[config.mk]
export PLATFORM = ihp-sg13g2
export DESIGN_NAME = rect_loop_ctrl_flat
export DESIGN_NICKNAME = d
export VERILOG_FILES = /design/src/rtl/rect_loop_pkg.sv /design/src/rtl/rect_loop_ctrl_if.sv /design/src/rtl/rect_popcount.sv /design/src/rtl/rect_loop_ctrl.sv /design/src/flat_wrapper.sv
export SDC_FILE = /design/constraint.sdc
export NUM_CORES = 1
export LEC_CHECK = 0
export ABC_CLOCK_PERIOD_IN_PS = 4300
export BUFFER_PORTS_ARGS = -buffer_cell sg13g2_buf_2
export CAP_MARGIN = 20
export CORE_UTILIZATION = 45
export CTS_CLUSTER_SIZE = 6
export DETAILED_ROUTE_END_ITERATION = 6
export GPL_ROUTABILITY_DRIVEN = 0
export PLACE_DENSITY = 0.66
export SETUP_SLACK_MARGIN = 0.15
export SYNTH_ARGS = -nofsm -noshare
export SYNTH_HDL_FRONTEND = slang
export SYNTH_SLANG_ARGS = --single-unit
[constraint.sdc]
create_clock -name clk -period 4.3 [get_ports clk]
set_clock_uncertainty 0.1 [all_clocks]
set_input_delay 0.645 -clock clk [delete_from_list [all_inputs] [get_ports clk]]
set_output_delay 0.645 -clock clk [all_outputs]
set_load 0.05 [all_outputs]
[src/rtl/rect_loop_pkg.sv]
// Shared types and constants for the rectangle-flip loop controller.
package rect_loop_pkg;

  // Coordinate width, fixed by the flip stage's 2-bit corner inputs.
  localparam int unsigned IDX_W = 2;

  // Default geometry; the controller itself is parameterised.
  localparam int unsigned ROWS_DEF = 4;
  localparam int unsigned COLS_DEF = 4;
  localparam int unsigned N_DEF    = ROWS_DEF * COLS_DEF;

  typedef enum logic [1:0] {StIdle, StScan, StDone} state_e;

  // Matrix word at the default geometry; bit index = c*ROWS + r.
  typedef logic [N_DEF-1:0] mat_t;

  // Number of rectangles (r1<r2, c1<c2) visited in one pass.
  function automatic int unsigned rects_per_pass(input int unsigned rows,
                                                 input int unsigned cols);
    return ((rows * (rows - 1)) / 2) * ((cols * (cols - 1)) / 2);
  endfunction

  localparam int unsigned RECTS_PER_PASS = rects_per_pass(ROWS_DEF, COLS_DEF);

endpackage

[src/rtl/rect_loop_ctrl_if.sv]
// Bus between the loop controller (master) and the external flip stage (slave).
interface rect_loop_ctrl_if
  import rect_loop_pkg::*;
#(
  parameter int unsigned N = 16
);
  logic [N-1:0]     flip_m;
  logic [IDX_W-1:0] flip_r1;
  logic [IDX_W-1:0] flip_r2;
  logic [IDX_W-1:0] flip_c1;
  logic [IDX_W-1:0] flip_c2;
  // Combinational, same-cycle answer from the flip stage.
  logic [N-1:0]     flip_result;

  modport master (
    output flip_m, flip_r1, flip_r2, flip_c1, flip_c2,
    input  flip_result
  );

  modport slave (
    input  flip_m, flip_r1, flip_r2, flip_c1, flip_c2,
    output flip_result
  );
endinterface

[src/rtl/rect_popcount.sv]
// Combinational population count of an N-bit vector.
module rect_popcount #(
  parameter  int unsigned N = 16,
  localparam int unsigned W = $clog2(N + 1)
) (
  input  logic [N-1:0] vec_i,
  output logic [W-1:0] count_o
);

  // Ripple-add each bit; N is at most 16 so a simple chain is fine.
  always_comb begin
    count_o = '0;
    for (int i = 0; i < N; i++) begin
      count_o = count_o + W'(vec_i[i]);
    end
  end

endmodule

[src/rtl/rect_loop_ctrl.sv]
// Enumerates every rectangle of a binary matrix, keeping flips that lower the
// Hamming weight, and repeats passes until no gain or the pass limit.
module rect_loop_ctrl
  import rect_loop_pkg::*;
#(
  parameter  int unsigned ROWS       = 4,
  parameter  int unsigned COLS       = 4,
  parameter  int unsigned MAX_PASSES = 8,
  localparam int unsigned N          = ROWS * COLS
) (
  input  logic                  clk,
  input  logic                  rst_n,
  input  logic                  start,
  input  logic [N-1:0]          m_in,
  output logic                  busy,
  output logic                  done,
  output logic [N-1:0]          m_out,
  output logic [7:0]            flip_count,
  output logic [3:0]            pass_count,
  output logic                  converged,
  rect_loop_ctrl_if.master      fs
);

  localparam int unsigned W = $clog2(N + 1);

  localparam logic [IDX_W-1:0] RMax  = IDX_W'(ROWS - 1);
  localparam logic [IDX_W-1:0] RLast = IDX_W'(ROWS - 2);
  localparam logic [IDX_W-1:0] CMax  = IDX_W'(COLS - 1);
  localparam logic [IDX_W-1:0] CLast = IDX_W'(COLS - 2);

  state_e           state_q;
  logic [N-1:0]     cur_q;
  logic [IDX_W-1:0] r1_q, r2_q, c1_q, c2_q;
  logic [7:0]       flip_cnt_q;
  logic [3:0]       pass_cnt_q;
  logic             conv_q, improved_q, busy_q, done_q;

  logic [W-1:0]     w_cur, w_flip;
  logic             accept, last_rect;
  logic [4:0]       pass_next;

  rect_popcount #(.N(N)) u_pop_cur (
    .vec_i   (cur_q),
    .count_o (w_cur)
  );

  rect_popcount #(.N(N)) u_pop_flip (
    .vec_i   (fs.flip_result),
    .count_o (w_flip)
  );

  // Accept test and end-of-pass detection for the rectangle on the bus.
  always_comb begin
    accept    = (state_q == StScan) && (w_flip < w_cur);
    last_rect = (r1_q == RLast) && (r2_q == RMax) && (c1_q == CLast) && (c2_q == CMax);
    pass_next = {1'b0, pass_cnt_q} + 5'd1;
  end

  // Controller FSM with all outputs registered.
  always_ff @(posedge clk or negedge rst_n) begin
    if (!rst_n) begin
      state_q    <= StIdle;
      cur_q      <= '0;
      r1_q       <= IDX_W'(0);
      r2_q       <= IDX_W'(1);
      c1_q       <= IDX_W'(0);
      c2_q       <= IDX_W'(1);
      flip_cnt_q <= '0;
      pass_cnt_q <= '0;
      conv_q     <= 1'b0;
      improved_q <= 1'b0;
      busy_q     <= 1'b0;
      done_q     <= 1'b0;
    end else begin
      unique case (state_q)
        StIdle: begin
          if (start) begin
            cur_q      <= m_in;
            r1_q       <= IDX_W'(0);
            r2_q       <= IDX_W'(1);
            c1_q       <= IDX_W'(0);
            c2_q       <= IDX_W'(1);
            flip_cnt_q <= '0;
            pass_cnt_q <= '0;
            improved_q <= 1'b0;
            conv_q     <= 1'b0;
            busy_q     <= 1'b1;
            state_q    <= StScan;
          end
        end
        StScan: begin
          if (accept) begin
            cur_q      <= fs.flip_result;
            improved_q <= 1'b1;
            if (flip_cnt_q != 8'hFF) flip_cnt_q <= flip_cnt_q + 8'd1;
          end
          if (last_rect) begin
            pass_cnt_q <= pass_cnt_q + 4'd1;
            r1_q       <= IDX_W'(0);
            r2_q       <= IDX_W'(1);
            c1_q       <= IDX_W'(0);
            c2_q       <= IDX_W'(1);
            if (!(improved_q || accept)) begin
              conv_q  <= 1'b1;
              done_q  <= 1'b1;
              state_q <= StDone;
            end else if (pass_next == 5'(MAX_PASSES)) begin
              conv_q  <= 1'b0;
              done_q  <= 1'b1;
              state_q <= StDone;
            end else begin
              // Overrides the set above: a fresh pass starts with no gain.
              improved_q <= 1'b0;
            end
          end else if (c2_q != CMax) begin
            c2_q <= c2_q + IDX_W'(1);
          end else if (c1_q != CLast) begin
            c1_q <= c1_q + IDX_W'(1);
            c2_q <= c1_q + IDX_W'(2);
          end else begin
            c1_q <= IDX_W'(0);
            c2_q <= IDX_W'(1);
            if (r2_q != RMax) begin
              r2_q <= r2_q + IDX_W'(1);
            end else begin
              r1_q <= r1_q + IDX_W'(1);
              r2_q <= r1_q + IDX_W'(2);
            end
          end
        end
        StDone: begin
          done_q  <= 1'b0;
          busy_q  <= 1'b0;
          state_q <= StIdle;
        end
        default: state_q <= StIdle;
      endcase
    end
  end

  assign busy       = busy_q;
  assign done       = done_q;
  assign m_out      = cur_q;
  assign flip_count = flip_cnt_q;
  assign pass_count = pass_cnt_q;
  assign converged  = conv_q;

  assign fs.flip_m  = cur_q;
  assign fs.flip_r1 = r1_q;
  assign fs.flip_r2 = r2_q;
  assign fs.flip_c1 = c1_q;
  assign fs.flip_c2 = c2_q;

endmodule

[src/flat_wrapper.sv]
// flat-port wrapper written by rule: the top's interface ports become plain ports
module rect_loop_ctrl_flat import rect_loop_pkg::*;
#(
  parameter  int unsigned ROWS       = 4,
  parameter  int unsigned COLS       = 4,
  parameter  int unsigned MAX_PASSES = 8,
  localparam int unsigned N          = ROWS * COLS
)
  (clk, rst_n, start, m_in, busy, done, m_out, flip_count, pass_count, converged, fs_flip_m, fs_flip_r1, fs_flip_r2, fs_flip_c1, fs_flip_c2, fs_flip_result);
  rect_loop_ctrl_if #(.N((ROWS * COLS))) fs_i ();
  input  logic clk;
  input  logic rst_n;
  input  logic start;
  input  logic [N-1:0] m_in;
  output logic busy;
  output logic done;
  output logic [N-1:0] m_out;
  output logic [7:0] flip_count;
  output logic [3:0] pass_count;
  output logic converged;
  output wire logic [$bits(fs_i.flip_m)-1:0] fs_flip_m;
  output wire logic [$bits(fs_i.flip_r1)-1:0] fs_flip_r1;
  output wire logic [$bits(fs_i.flip_r2)-1:0] fs_flip_r2;
  output wire logic [$bits(fs_i.flip_c1)-1:0] fs_flip_c1;
  output wire logic [$bits(fs_i.flip_c2)-1:0] fs_flip_c2;
  input wire logic [$bits(fs_i.flip_result)-1:0] fs_flip_result;
  assign fs_flip_m = fs_i.flip_m;
  assign fs_flip_r1 = fs_i.flip_r1;
  assign fs_flip_r2 = fs_i.flip_r2;
  assign fs_flip_c1 = fs_i.flip_c1;
  assign fs_flip_c2 = fs_i.flip_c2;
  assign fs_i.flip_result = fs_flip_result;
  rect_loop_ctrl #(.ROWS(ROWS), .COLS(COLS), .MAX_PASSES(MAX_PASSES)) u_core (.clk(clk), .rst_n(rst_n), .start(start), .m_in(m_in), .busy(busy), .done(done), .m_out(m_out), .flip_count(flip_count), .pass_count(pass_count), .converged(converged), .fs(fs_i));
endmodule
Word level (Yosys, flattened, before mapping). Cells that the tools add are included.

Flip-flop bits (word level): 42. Bits of input ports: 35. Output and inout bits: 55.

Order comparisons: 1. Add/subtract/negate cells: 39. Reduce and logical (&&, ||, !) cells: 20. Multiplexer cells: 50. Equality and inequality tests: 19.

Operators by type and width (count): $add 5x1->5 (22); $mux 2 (19); $mux 16 (2); $pmux 16 s2 (1); $mux 8 (3); $pmux 2 s2 (5); $pmux 8 s2 (1); $reduce_and 3->1 (5); $mux 1 (12); $reduce_and 4->1 (3); $add 4x1->5 (2); $eq 2x2->1 const B (5); $ne 2x2->1 const B (5); $ne 3x2->1 const B (3); $add 2x1->2 const B (4); $add 3x1->4 (2); $add 8x1->8 const B (1); $mux 4 (2); $ne 8x8->1 const B (1); $pmux 1 s2 (4); $pmux 4 s2 (1); $add 2x1->3 (2); $reduce_bool 2->1 (3); $add 4x1->5 const B (1); other kinds (13) (20).

Depth between registers and ports, before layout.
Word-level depth: 22. Gate-level depth with buffers: 19. Mapped depth without buffers: 14.

Cells and area by module. From an unflattened synthesis, not the netlist that was laid out.

Cell total of the unflattened synthesis: 471. Area total of the unflattened synthesis: 6479.0 um^2.

Modules (own cells, without submodules): rect_loop_ctrl (sequential area each 2057.5 um^2, area each 4142.2 um^2, instances 1, cells each 243); rect_popcount (sequential area each 0.0 um^2, area each 1168.4 um^2, instances 2, cells each 114).

Worst setup path after synthesis. OpenSTA, ideal clock, no wires.

Kind: input port to flip-flop. Start: in fs_flip_result[14]. End: reg u_core.flip_cnt_q[6], in the netlist u_core.flip_count[6]. Stages on the path: 18. Data required time: 4.062 ns. Slack: 1.001 ns. Path buffers: 4. Library setup time: 0.138 ns. Data arrival time: 3.061 ns. Cells stage by stage: buf_2 -> xnor2_1 -> xnor2_1 -> xnor2_1 -> nor4_1 -> nor3_1 -> and4_1 -> buf_2 -> mux2_1 -> nor4_2 -> mux2_1 -> nor3_2 -> nor4_1 -> nor4_2 -> a21oi_2 -> buf_8 -> buf_16 -> a221oi_1.

Longest elaborated chain between the ends: 6.

Ends and longest elaborated chain: from (decl) (RTL line flat_wrapper.sv:26) `input wire logic [$bits(fs_i.flip_result)-1:0] fs_flip_result;`; $add 5x1->5 (2 in series) (RTL line rect_popcount.sv:14) `count_o = count_o + W'(vec_i[i]);`; $lt 5x5->1 (RTL line rect_loop_ctrl.sv:54) `accept = (state_q == StScan) && (w_flip < w_cur);`; $logic_and 1x1->1 (RTL line rect_loop_ctrl.sv:54); $ne 2x1->1 (no source line); $reduce_and 4->1 (no source line); to (signal assigned) (RTL line rect_loop_ctrl.sv:95) `if (flip_cnt_q != 8'hFF) flip_cnt_q <= flip_cnt_q + 8'd1;`; to (decl) (RTL line rect_loop_ctrl.sv:34) `logic [7:0] flip_cnt_q;`.

Every way passes these cells. A chain may end at the register's enable or synchronous reset.

Worst setup path in the final report.
Start: in fs_flip_result[7]. End: reg u_core.cur_q[11], in the netlist u_core.fs.flip_m[11].

Longest elaborated chain between the ends: 13.

Ends and longest elaborated chain: $add 5x1->5 (9 in series) (RTL line rect_popcount.sv:14); $lt 5x5->1 (RTL line rect_loop_ctrl.sv:54); $logic_and 1x1->1 (RTL line rect_loop_ctrl.sv:54); $ne 2x1->1 (no source line); $reduce_and 3->1 (no source line); to (signal assigned) (RTL line rect_loop_ctrl.sv:78) `cur_q <= m_in;`; to (signal assigned) (RTL line rect_loop_ctrl.sv:93) `cur_q <= fs.flip_result;`; to (decl) (RTL line rect_loop_ctrl.sv:32) `logic [N-1:0] cur_q;`.

Every way passes these cells.

==> metrics.cfg <==
[yosys]
synth_area_leaders=dfrbpq_1 (26%), mux2_1 (8.6%), o21ai_1 (6.8%), xnor2_1 (5.7%), nor2_1 (5.3%)
synth-simple-area-share_pct=28.36
yosysSeqAreaShare_pct=26.25
synth_top_area_cell=dfrbpq_1
postSynthCellCount=591
ys_warn_count=1
synth_compound_area_share_pct=16.15
synth.net_count=626
ys_ff_latch=42
synth.distinct_cells=38
netlist_area_um2=7838
avgSynthCellArea_um2=13.26
synthMuxAreaShare_pct=10.86
synth_comb_area_leader=simple AND/OR/NAND/NOR gates
synth-xor-area-share_pct=7.223
synth_top_cell_area_share_pct=26.25

[clocking]
post-cts-setup-buffers=0
cts-root-buf=buf_4
htree_num_levels=3
clock-sinks=42
cts_hold_buf=0
cts_tree=done
cts.path.max_buffers=2
ctsResizeCount=0
numCtsBuffers=9
clk_latency_ns=0.23
path_clk_slew_ns=0.05

[drt]
drtIter0Drc=311
vias=4232
firstDrtPassIters=4
via_per_inst=6.335
route.metal4.wl_um=461
top_layer=Metal5
wl_metal2_mm=9.169
wirelength_mm=16.24
wl_per_cell_um=24.32
wl_metal3_mm=6.602
drc_errors=0
detail-route-antenna-nets=0

[floorplanning]
fp-row-count=34
die_area_um2=27880
initial_core_util_pct=46.37
taps=0
die_h_um=167.0
core_um2=16900
pin_count=90
dieWidth_um=167.0

[layout]
postLayoutCellArea_um2=8393
most-common-layout-cells=buf_2 (90), o21ai_1 (59), nor2_1 (57)
n_antenna_cell=0
final_common_cell=buf_2
drive_gt1_share_pct=18.26
area_growth_pct=7.083
nNetsFinal=699

[worst_setup_path]
worstSetupPathType=in -> reg
r2r_start=u_core.fs.flip_m[7]
r2r_end=u_core.fs.flip_m[11]
crit_family=simple AND/OR/NAND/NOR gates
crit_top_cell=mux2_1
r2r_slack_ns=0.68
worstPathArrival_ns=3.66
cp_max_fo=8
critPathBufInv=2
endpoint=u_core.fs.flip_m[11]
worstPathCellList=buf_2, xnor2_1, mux2_1, nor3_1, or4_1, o21ai_1, nand2_1, xnor2_1, mux2_1, a22oi_1, nand4_1, nor4_1, nor4_2, a21oi_2, buf_1, mux2_1
start_kind=input port
ff2ff_path_depth=15
cp-startpoint=fs_flip_result[7]
cp.depth=16
end_kind=register
critPathRequiredTime_ns=4.30
slowest_stage=o21ai_1
max_stage_delay_ns=0.34

[grt]
grt_overflow=0
grt_max_degree=9
grt_pass1_wl_mm=25.96
track_usage_pct=7.809
antenna_found_initial=0
grt_pass1_vias=4135

[timing]
setup_ws_ns=0.6456
fin_setup_tns_ns=0
min_period_ns=3.654
max_slew_margin_pct=74.52
drv_fanout=0
finalCritPeriodShare_pct=84.99
rsz0062_at_grt=no
fmax_mhz=273.6
finalMaxSlewViolations=0
tightest_slew_ns=0.6388
finalHoldViolCount=0
finalSetupViolCount=0

[place]
pre_cts_slack_ns=0.4468
dp_hpwl_mm=13.26
placed_cell_area_um2=8230
port_buffers=89

[worst_hold_path]
hp-start=u_core.busy
hp-class=reg -> reg

[run]
cap_violations=0

[status]
status=complete, no violations

[per-layer routing]
metal	GRT usage, %	vias up
Metal1	-	2241
Metal2	21.22	1899
Metal3	11.24	90
Metal4	0	2
Metal5	0	-
[layout make-up]
type,instances,area (um^2)
fillers,1014,8510
repair buffers,125,1071
multi-input cells,450,4906
clock inverters,6,32.66
inverters,36,196.0
clock buffers,9,130.6
flip-flops and latches,42,2058
[cells in the mapped netlist]
| cell type | n |
|---|---|
| nor2_1 | 57 |
| buf_4 | 7 |
| or4_1 | 8 |
| or3_1 | 1 |
| nor2_2 | 1 |
| or3_2 | 1 |
| nand4_1 | 12 |
| a21o_1 | 6 |
| nor3_2 | 2 |
| xor2_1 | 8 |
| o21ai_1 | 59 |
| and3_1 | 3 |
| inv_1 | 36 |
| nand2_1 | 42 |
| a21oi_1 | 29 |
| mux2_2 | 9 |
| buf_8 | 6 |
| buf_16 | 1 |
| or2_2 | 1 |
| buf_1 | 33 |
| mux2_1 | 37 |
| a21oi_2 | 4 |
| nor4_1 | 20 |
| dfrbpq_1 | 42 |
| nor3_1 | 28 |
| buf_2 | 15 |
| nand3b_1 | 2 |
| nor2b_1 | 6 |
| and4_1 | 1 |
| xnor2_1 | 31 |
| nand2b_1 | 5 |
| a22oi_1 | 12 |
| nor4_2 | 5 |
| dlygate4sd1_1 | 1 |
| or2_1 | 4 |
| a221oi_1 | 14 |
| and2_1 | 23 |
| nand3_1 | 19 |
[how the worst min path moves through the flow]
stage / to / cells after the start / slack (ns)
2_1_floorplan: u_core.fs.flip_r2[0] / 2 / 0.17
3_3_place_gp: u_core.busy / 2 / 0.18
3_5_place_dp: u_core.busy / 2 / 0.18
4_1_cts: u_core.busy / 2 / 0.20
5_1_grt: u_core.busy / 2 / 0.22
6_report: u_core.busy / 2 / 0.20
[state kept, by name, indices dropped and copies added, names as in the netlist]
register           cells
u_core.busy            1
u_core.pass_count      4
u_core.fs.flip_c2      2
u_core.state_q         2
u_core.fs.flip_c1      2
u_core.improved_q      1
u_core.done            1
u_core.fs.flip_m      16
u_core.fs.flip_r2      2
u_core.converged       1
u_core.fs.flip_r1      2
u_core.flip_count      8
[kinds of logic (layout without fill, tap and decap cells)]
| group | Yosys count | count (layout) |
|---|---|---|
| compound gates | 124 | 124 |
| flops | 42 | 42 |
| simple gates | 241 | 241 |
| buf+inv | 99 | 176 |
| mux | 46 | 46 |
| xor+xnor | 39 | 39 |
[worst reg2reg max path: stages (launching register included)]
cell and delay (ns):
dfrbpq_1 0.24, xnor2_1 0.19, xnor2_1 0.19, xnor2_1 0.32, nor2_1 0.17, a22oi_1 0.11, nand4_1 0.34, xnor2_1 0.34
nor3_1 0.11, nor4_1 0.19, nand4_1 0.19, nor4_1 0.27, nor4_2 0.12, a21oi_2 0.18, buf_1 0.23, mux2_1 0.20
[through the flow]
step	cells	util (%)	hold WS, ns
global route	668	49.66	0.2199
CTS	668	49.66	0.1997
floorplan	591	-	0.1734
global placement	653	48.69	0.1836
finish	668	49.66	0.1967
detailed placement	653	48.69	0.1836
Power is not shown: default switching activity piles up to over one toggle a cycle in this logic, so the estimate is an artifact.
